===== config.mk =====
export PLATFORM = ihp-sg13g2
export DESIGN_NAME = pendigits_frame_loader_flat
export DESIGN_NICKNAME = d
export VERILOG_FILES = /design/src/rtl/pendigits_frame_loader_pkg.sv /design/src/rtl/pendigits_frame_loader_if.sv /design/src/rtl/pendigits_frame_loader_settle_timer.sv /design/src/rtl/pendigits_frame_loader.sv /design/src/flat_wrapper.sv
export SDC_FILE = /design/constraint.sdc
export NUM_CORES = 1
export LEC_CHECK = 0
export BUFFER_PORTS_ARGS = -buffer_cell sg13g2_buf_1
export CAP_MARGIN = 40
export CORE_ASPECT_RATIO = 0.5
export CORE_MARGIN = 35
export CORE_UTILIZATION = 49
export DETAILED_ROUTE_END_ITERATION = 10
export PLACE_DENSITY = 0.77
export REMOVE_ABC_BUFFERS = 1
export SLEW_MARGIN = 20
export SYNTH_ARGS = -nofsm -noshare
export SYNTH_HDL_FRONTEND = slang
export SYNTH_SLANG_ARGS = --single-unit

===== constraint.sdc =====
create_clock -name clk -period 1 [get_ports clk]
set_input_delay 0.2 -clock clk [delete_from_list [all_inputs] [get_ports clk]]
set_output_delay 0.2 -clock clk [all_outputs]
set_load 0.03 [all_outputs]

===== src/rtl/pendigits_frame_loader_pkg.sv =====
// Shared constants and types for the Pendigits frame loader.
package pendigits_pkg;

    localparam int NUM_A          = 16;
    localparam int WIDTH_A        = 4;
    localparam int OUTWIDTH       = 4;
    localparam int DEFAULT_SETTLE = 3;
    localparam int IDX_W          = $clog2(NUM_A);

    typedef enum logic {
        LOAD   = 1'b0,
        SETTLE = 1'b1
    } state_e;

endpackage


===== src/rtl/pendigits_frame_loader_if.sv =====
// Feature stream in and class result out, grouped as one bundle.
// The loader sits on the slave side; the feeder/consumer on the master side.
interface pendigits_frame_loader_if #(
    parameter int WIDTH_A  = 4,
    parameter int OUTWIDTH = 4
);
    logic                s_valid;
    logic                s_ready;
    logic [WIDTH_A-1:0]  s_data;
    logic                s_last;
    logic                m_valid;
    logic                m_ready;
    logic [OUTWIDTH-1:0] m_class;

    modport master (
        output s_valid, s_data, s_last, m_ready,
        input  s_ready, m_valid, m_class
    );

    modport slave (
        input  s_valid, s_data, s_last, m_ready,
        output s_ready, m_valid, m_class
    );
endinterface


===== src/rtl/pendigits_frame_loader_settle_timer.sv =====
// 8-bit loadable down-counter that reports when it has reached zero.
module settle_timer (
    input  logic       clk,
    input  logic       rst_n,
    input  logic       load_i,
    input  logic [7:0] load_val_i,
    input  logic       dec_i,
    output logic       zero_o
);

    logic [7:0] count_q;
    logic [7:0] count_d;

    // Load takes priority; decrement saturates at zero.
    always_comb begin
        count_d = count_q;
        if (load_i) begin
            count_d = load_val_i;
        end else if (dec_i && (count_q != 8'd0)) begin
            count_d = count_q - 8'd1;
        end
    end

    // Counter register.
    always_ff @(posedge clk or negedge rst_n) begin
        if (!rst_n) begin
            count_q <= 8'd0;
        end else begin
            count_q <= count_d;
        end
    end

    assign zero_o = (count_q == 8'd0);

endmodule


===== src/rtl/pendigits_frame_loader.sv =====
// Streams features into the classifier input vector, waits a settle time,
// then captures the classifier output onto a valid/ready result port.
//
// state  | meaning
// LOAD   | accepting feature beats into inp slots
// SETTLE | inp frozen, counting down before sampling cls_in
module pendigits_frame_loader #(
    parameter int NUM_A         = pendigits_pkg::NUM_A,
    parameter int WIDTH_A       = pendigits_pkg::WIDTH_A,
    parameter int OUTWIDTH      = pendigits_pkg::OUTWIDTH,
    parameter int SETTLE_CYCLES = pendigits_pkg::DEFAULT_SETTLE
) (
    input  logic                       clk,
    input  logic                       rst_n,
    pendigits_frame_loader_if.slave    bus,
    output logic [NUM_A*WIDTH_A-1:0]   inp,
    input  logic [OUTWIDTH-1:0]        cls_in,
    output logic                       frame_err
);

    localparam int                LIDX_W   = $clog2(NUM_A);
    localparam logic [LIDX_W-1:0] LAST_IDX = LIDX_W'(NUM_A - 1);
    localparam logic [7:0]        SETTLE_V = 8'(SETTLE_CYCLES);

    import pendigits_pkg::*;

    state_e                     state_q, state_d;
    logic [LIDX_W-1:0]          idx_q, idx_d;
    logic [NUM_A*WIDTH_A-1:0]   inp_q, inp_d;
    logic                       m_valid_q, m_valid_d;
    logic [OUTWIDTH-1:0]        m_class_q, m_class_d;
    logic                       frame_err_q, frame_err_d;

    logic s_ready;
    logic beat;
    logic at_last;
    logic timer_load;
    logic timer_dec;
    logic timer_zero;

    // The final slot is held off while a result is still pending, so a new
    // capture can never overwrite an unconsumed class.
    assign at_last = (idx_q == LAST_IDX);
    assign s_ready = (state_q == LOAD) && !(at_last && m_valid_q);
    assign beat    = bus.s_valid && s_ready;

    settle_timer u_settle_timer (
        .clk        (clk),
        .rst_n      (rst_n),
        .load_i     (timer_load),
        .load_val_i (SETTLE_V),
        .dec_i      (timer_dec),
        .zero_o     (timer_zero)
    );

    // Next-state, slot write decode and result register update.
    always_comb begin
        state_d     = state_q;
        idx_d       = idx_q;
        inp_d       = inp_q;
        m_valid_d   = m_valid_q;
        m_class_d   = m_class_q;
        frame_err_d = 1'b0;
        timer_load  = 1'b0;
        timer_dec   = 1'b0;

        if (m_valid_q && bus.m_ready) begin
            m_valid_d = 1'b0;
        end

        case (state_q)
            LOAD: begin
                if (beat) begin
                    inp_d[idx_q*WIDTH_A +: WIDTH_A] = bus.s_data;
                    if (at_last && bus.s_last) begin
                        idx_d      = '0;
                        timer_load = 1'b1;
                        state_d    = SETTLE;
                    end else if (at_last || bus.s_last) begin
                        idx_d       = '0;
                        frame_err_d = 1'b1;
                    end else begin
                        idx_d = idx_q + 1'b1;
                    end
                end
            end
            SETTLE: begin
                if (timer_zero) begin
                    m_class_d = cls_in;
                    m_valid_d = 1'b1;
                    state_d   = LOAD;
                end else begin
                    timer_dec = 1'b1;
                end
            end
            default: state_d = LOAD;
        endcase
    end

    // State and datapath registers.
    always_ff @(posedge clk or negedge rst_n) begin
        if (!rst_n) begin
            state_q     <= LOAD;
            idx_q       <= '0;
            inp_q       <= '0;
            m_valid_q   <= 1'b0;
            m_class_q   <= '0;
            frame_err_q <= 1'b0;
        end else begin
            state_q     <= state_d;
            idx_q       <= idx_d;
            inp_q       <= inp_d;
            m_valid_q   <= m_valid_d;
            m_class_q   <= m_class_d;
            frame_err_q <= frame_err_d;
        end
    end

    assign bus.s_ready = s_ready;
    assign bus.m_valid = m_valid_q;
    assign bus.m_class = m_class_q;
    assign inp         = inp_q;
    assign frame_err   = frame_err_q;

endmodule


===== src/flat_wrapper.sv =====
// flat-port wrapper written by rule: the top's interface ports become plain ports
module pendigits_frame_loader_flat import pendigits_pkg::*;
#(
    parameter int NUM_A         = pendigits_pkg::NUM_A,
    parameter int WIDTH_A       = pendigits_pkg::WIDTH_A,
    parameter int OUTWIDTH      = pendigits_pkg::OUTWIDTH,
    parameter int SETTLE_CYCLES = pendigits_pkg::DEFAULT_SETTLE
)
  (clk, rst_n, inp, cls_in, frame_err, bus_s_valid, bus_s_data, bus_s_last, bus_m_ready, bus_s_ready, bus_m_valid, bus_m_class);
  pendigits_frame_loader_if #(.WIDTH_A(WIDTH_A), .OUTWIDTH(OUTWIDTH)) bus_i ();
  input  logic clk;
  input  logic rst_n;
  output logic [NUM_A*WIDTH_A-1:0] inp;
  input  logic [OUTWIDTH-1:0] cls_in;
  output logic frame_err;
  input wire logic [$bits(bus_i.s_valid)-1:0] bus_s_valid;
  input wire logic [$bits(bus_i.s_data)-1:0] bus_s_data;
  input wire logic [$bits(bus_i.s_last)-1:0] bus_s_last;
  input wire logic [$bits(bus_i.m_ready)-1:0] bus_m_ready;
  output wire logic [$bits(bus_i.s_ready)-1:0] bus_s_ready;
  output wire logic [$bits(bus_i.m_valid)-1:0] bus_m_valid;
  output wire logic [$bits(bus_i.m_class)-1:0] bus_m_class;
  assign bus_i.s_valid = bus_s_valid;
  assign bus_i.s_data = bus_s_data;
  assign bus_i.s_last = bus_s_last;
  assign bus_i.m_ready = bus_m_ready;
  assign bus_s_ready = bus_i.s_ready;
  assign bus_m_valid = bus_i.m_valid;
  assign bus_m_class = bus_i.m_class;
  pendigits_frame_loader #(.NUM_A(NUM_A), .WIDTH_A(WIDTH_A), .OUTWIDTH(OUTWIDTH), .SETTLE_CYCLES(SETTLE_CYCLES)) u_core (.clk(clk), .rst_n(rst_n), .bus(bus_i), .inp(inp), .cls_in(cls_in), .frame_err(frame_err));
endmodule

# == After elaboration in Yosys (flattened, before gate mapping) ==
# Cells that the tools add are included.
# classes
addsub,3
eq_ne,1
shift,2
muxes,18
n_bitwise,1
n_reduce_logical,13
# ops
operator,count
bitwise mux 64 bit,1
variable shift 4 x 34 -> 64 bit (first input constant),1
indexed part select 4 x 34 -> 64 bit,1
negator 6 -> 34 bit,1
2-to-1 mux 8 bit,2
2-to-1 mux 1 bit,12
zero test 8 bit,1
2-to-1 mux 4 bit,2
nonzero test 8 bit,1
subtractor 8 x 1 -> 8 bit (second input constant),1
logical AND 1 bit,6
adder 4 x 1 -> 4 bit (second input constant),1
== test 4 bit (second input constant),1
AND reduction 2 bit,2
case mux 1 bit (2 select lines),1
nonzero test 2 bit,1
zero test 1 bit,1
logical OR 1 bit,1
NOT 1 bit,1
# word_totals
reg_bits,83
in_bits,13
out_inout_bits,71
wordCells,45

# == Longest topological paths before layout ==
# depth
word_depth,8
ltp_mapped,6
mapped_depth_nobuf,4

# == Cells and area by module ==
# Synthesis repeated with hierarchy kept, for this count alone.
# hier_totals
hier_cells,270
hier_area_um2,6508.0
# modules_own_cells
module,instances,cells_per_inst,area_each_um2,seq_area_each_um2
pendigits_frame_loader,1,218,5662.7,3674.2
settle_timer,1,52,845.4,391.9

# == Worst setup path after synthesis ==
# OpenSTA, ideal clock, no wires.
# synth_timing
path_type,reg-to-reg
startpoint,register u_core.state_q
endpoint,"register u_core.inp_q[44], in the netlist u_core.inp[44]"
setup_ns,0.122
arrival_ns,0.895
t_required_ns,0.878
slack_ns,-0.017
path_stages_with_launch,6
n_path_buf,1
synth_period_minus_slack_ns,1.017
path_cell_list,dfrbpq_1 > nand2b_2 > nor3_2 > and2_1 > buf_2 > mux2_1
# synth_between
elab_chain_len,4
# synth_lines
item,line,source
from (decl),pendigits_frame_loader.sv:27,"state_e state_q, state_d;"
from (signal assigned),pendigits_frame_loader.sv:110,state_q <= state_d;
NOT 1 bit *,pendigits_frame_loader.sv:44,assign s_ready = (state_q == LOAD) && !(at_last && m_valid_q);
logical AND 1 bit,pendigits_frame_loader.sv:44,
logical AND 1 bit,pendigits_frame_loader.sv:45,assign beat = bus.s_valid && s_ready;
AND reduction 2 bit (no line) *,--,
to (signal assigned),pendigits_frame_loader.sv:112,inp_q <= inp_d;
to (decl),pendigits_frame_loader.sv:29,"logic [NUM_A*WIDTH_A-1:0] inp_q, inp_d;"
# Every way passes the cells marked *; elsewhere a longest branch is shown, timed or not.
# A chain may end at the register's enable or synchronous reset.

# == Worst setup path in the final report ==
# layout_timing
startpoint,register u_core.idx_q[3]
endpoint,output port bus_s_ready
# layout_between
elab_chain_len,4
# layout_lines
item,line,source
from (decl),pendigits_frame_loader.sv:28,"logic [LIDX_W-1:0] idx_q, idx_d;"
from (signal assigned),pendigits_frame_loader.sv:111,idx_q <= idx_d;
== test 4 bit,pendigits_frame_loader.sv:43,assign at_last = (idx_q == LAST_IDX);
logical AND 1 bit,pendigits_frame_loader.sv:44,
zero test 1 bit,pendigits_frame_loader.sv:44,
logical AND 1 bit,pendigits_frame_loader.sv:44,
to (decl),flat_wrapper.sv:20,output wire logic [$bits(bus_i.s_ready)-1:0] bus_s_ready;
# No other way between the ends.

==> reports/results.txt <==
Status -> finished with violations
Failing checks -> max-fanout violations, negative setup slack
Buf/Inv on CP -> 2
Vias in the first global route -> 2935
Top Family by Delay on Critical Path -> flip-flops
Syn Inst Count -> 272
CP startpoint kind -> flop
Internal reg-to-reg setup slack -> -90 ps
Mapped cell area -> 6532 sq um
WL Metal3 -> 6.026 mm
CTS Buf Count -> 17
TritonRoute pass-1 iters -> 4
Final Power -> 0.01277 W
Core Rows -> 20
N_taps -> 0
Leakage -> 300.2 nW
First-pass GRT wire length -> 22.68 mm
CTS root buf -> buf_8
Final period utilization -> 112.6%
All-Layer GR Usage -> 5.717%
Placed Area -> 7559 sq um
Worst EP required -> 800 ps
Port buffer count -> 83
WS Path Type -> flop to output pin
Crit path DAT -> 930 ps
Worst path slowest cell -> dfrbpq_2
Post-synthesis sequential area ratio -> 62.25%
Setup crit end kind -> output pin
Final slew viol count -> 0
Max-Cap Viols -> 0
Hold_sp -> bus_m_ready
Reg-to-Reg End -> u_core.inp[14]
Fmax -> 888.0 MHz
Slew @ Worst Pin -> 253.5 ps
Number of distinct library cells after synthesis -> 32
Post-route cell area -> 8787 sq um
# diodes -> 0
Via count -> 2745
Clock Latency Late Sink -> 300 ps
HP Class -> input port to flop
Remaining antenna violation count after routing -> 0
Clock buffer depth -> 2
Worst Path Max Fanout -> 3
Net count, final -> 458
Die W -> 233.3 um
CP Launch Point -> u_core.idx_q[3]
Largest net degree at the start of global routing -> 17
Starting Density -> 52.94%
Antenna violations before repair -> 0
CTS tree -> built
Drt drc -> 0
Pins over their fanout limit -> 1
Slowest stage delay, CP -> 200 ps
Grt total ovfl -> 0
Metal2 wire length -> 9.060 mm
Slack of the critical path -> -126.1 ps
DIE HEIGHT -> 151.6 um
H-Tree Depth -> 4
Final min period -> 1126 ps
Gpl congestion -> 0.4942
Total negative slack -> -3035 ps
End of the critical path -> bus_s_ready
Syn_area_per_cell -> 24.01 sq um
Area added between synthesis and finish -> 34.53%
Vias per std cell -> 6.020
Worst-path clk slew -> 30 ps
Worst-path cell chain -> buf_8, and4_1, a21oi_2, buf_8
Synth area leaders -> dfrbpq_1 (62%), mux2_1 (20%), nor2b_1 (1.5%)
Worst Hold Depth -> 2
Share of layout cells above drive strength 1 -> 23.25%
Final setup fails -> 68
Maximum VDD drop -> 0.02205 V
Yosys warns -> 1
Die ar. -> 35370 sq um
Clock sinks -> 83
Yosys top cell by area -> dfrbpq_1
CP Depth -> 4
Worst Skew -> 5.190 ps
Final Hold Viols -> 0
Drt initial violations -> 120
Max-slew headroom -> 89.89%
# IOs -> 84
Power density over the cells -> 1453 nW/um^2
R2R Path Start -> u_core.idx_q[2]
Synth Register Bits -> 83
Wire length on Metal4 -> 615 um
Routed wire length -> 15.71 mm
Core area -> 12340 sq um
DR WL/cell -> 34.44 um
RSZ-0062 raised after global routing -> true
Dpl hpwl -> 12.08 mm
Crit path top cell by count -> buf_8
Yosys top cell area share -> 62.25%
Worst R2R Path Depth -> 7
-- power by group --
group / total (W) / switching [W] / internal [W]
logic: 0.00327 / 0.00186 / 0.00141
clock network: 0.00349 / 0.00106 / 0.00243
registers: 0.00600 / 0.000305 / 0.00570
total: 0.0128 / 0.00323 / 0.00954
-- per-stage QoR --
stage | worst slack [ps] | hold slack, ps | cells | utilization, %
CTS | -130.4 | 23.25 | 448 | 69.91
global route | -163.9 | 25.05 | 456 | 71.22
detailed placement | -79.99 | 307.7 | 405 | 61.26
global placement | -29.97 | 292.1 | 405 | 61.26
finish | -126.1 | 39.93 | 456 | 71.22
floorplan | -99.57 | 273.8 | 261 | -
-- cell type report --
cell class	count	area (sq um)
Clock inverter	13	70.76
Fill cell	496	3551
Sequential cell	83	4077
Inverter	4	23.59
Clock buffer	17	749.3
Multi-Input combinational cell	174	2437
Timing Repair Buffer	165	1430
-- worst min-delay path by stage --
stage | end | slack, ps
final | u_core.bus.m_valid | 40
after global routing | u_core.bus.m_valid | 30
after CTS | u_core.bus.m_valid | 20
after detailed placement | u_core.inp[62] | 310
after global placement | u_core.u_settle_timer.count_q[2] | 290
after floorplan | u_core.bus.m_valid | 270
-- flip-flops by register name (all words and copies together) (netlist names) --
name                           count
u_core.bus.m_class                 4
u_core.bus.m_valid                 1
u_core.frame_err                   1
u_core.idx_q                       4
u_core.inp                        64
u_core.state_q                     1
u_core.u_settle_timer.count_q      8
-- synth_stat cells, drive strengths merged --
cell type,count
nand2b,8
buf,11
inv,4
nor2,14
and3,1
mux2,71
nand3b,1
nor4,4
nor3,6
a21oi,5
dfrbpq,83
xor2,1
and2,8
a21o,3
nor2b,13
or2,2
o21ai,8
nand3,7
or4,1
xnor2,1
nand2,16
a22oi,3
and4,1
-- worst reg2reg max path, stage delays in order, from the launching register on --
cell      delay, ps
dfrbpq_2        190
buf_2            80
buf_8            80
buf_8            70
nor4_2          250
buf_1           140
nor2b_2          60
mux2_1          110
-- cells by family after synthesis --
| group | synth area share, % |
|---|---|
| compound gates | 2.887 |
| xor+xnor | 0.4445 |
| buf+inv | 2.083 |
| flops | 62.25 |
| mux | 19.72 |
| simple gates | 12.61 |
-- per-layer routing --
layer | track usage (%) | up-vias | share of wire [%]
Metal5 | 0 | - | 0.0064
Metal4 | 0.2847 | 2 | 3.9
Metal3 | 8.278 | 78 | 38
Metal2 | 14.99 | 1295 | 58
Metal1 | - | 1370 | -
-- timing repair --
action                     CTS  global route
setup buffers               13            11
pin swaps                   10            21
hold buffers                 0             0
setup endpoints to repair   20            80
resized for setup           31            27
-- cells in the final DEF (no fill, tap or decap) --
master	n
a21o_1	2
a21o_2	1
a21oi_1	1
a21oi_2	4
a22oi_1	3
and2_1	5
and2_2	3
and3_1	1
and4_1	1
buf_1	129
buf_16	16
buf_2	22
buf_4	4
buf_8	11
dfrbpq_1	77
dfrbpq_2	6
inv_1	16
inv_2	1
mux2_1	71
nand2_1	5
nand2_2	11
nand2b_1	6
nand2b_2	2
nand3_1	7
nand3b_1	1
nor2_1	6
nor2_2	8
nor2b_1	6
nor2b_2	7
nor3_1	1
nor3_2	5
nor4_2	4
o21ai_1	8
or2_1	1
or2_2	1
or4_1	1
xnor2_1	1
xor2_1	1
Note: power is estimated with default switching activity, not from simulation.
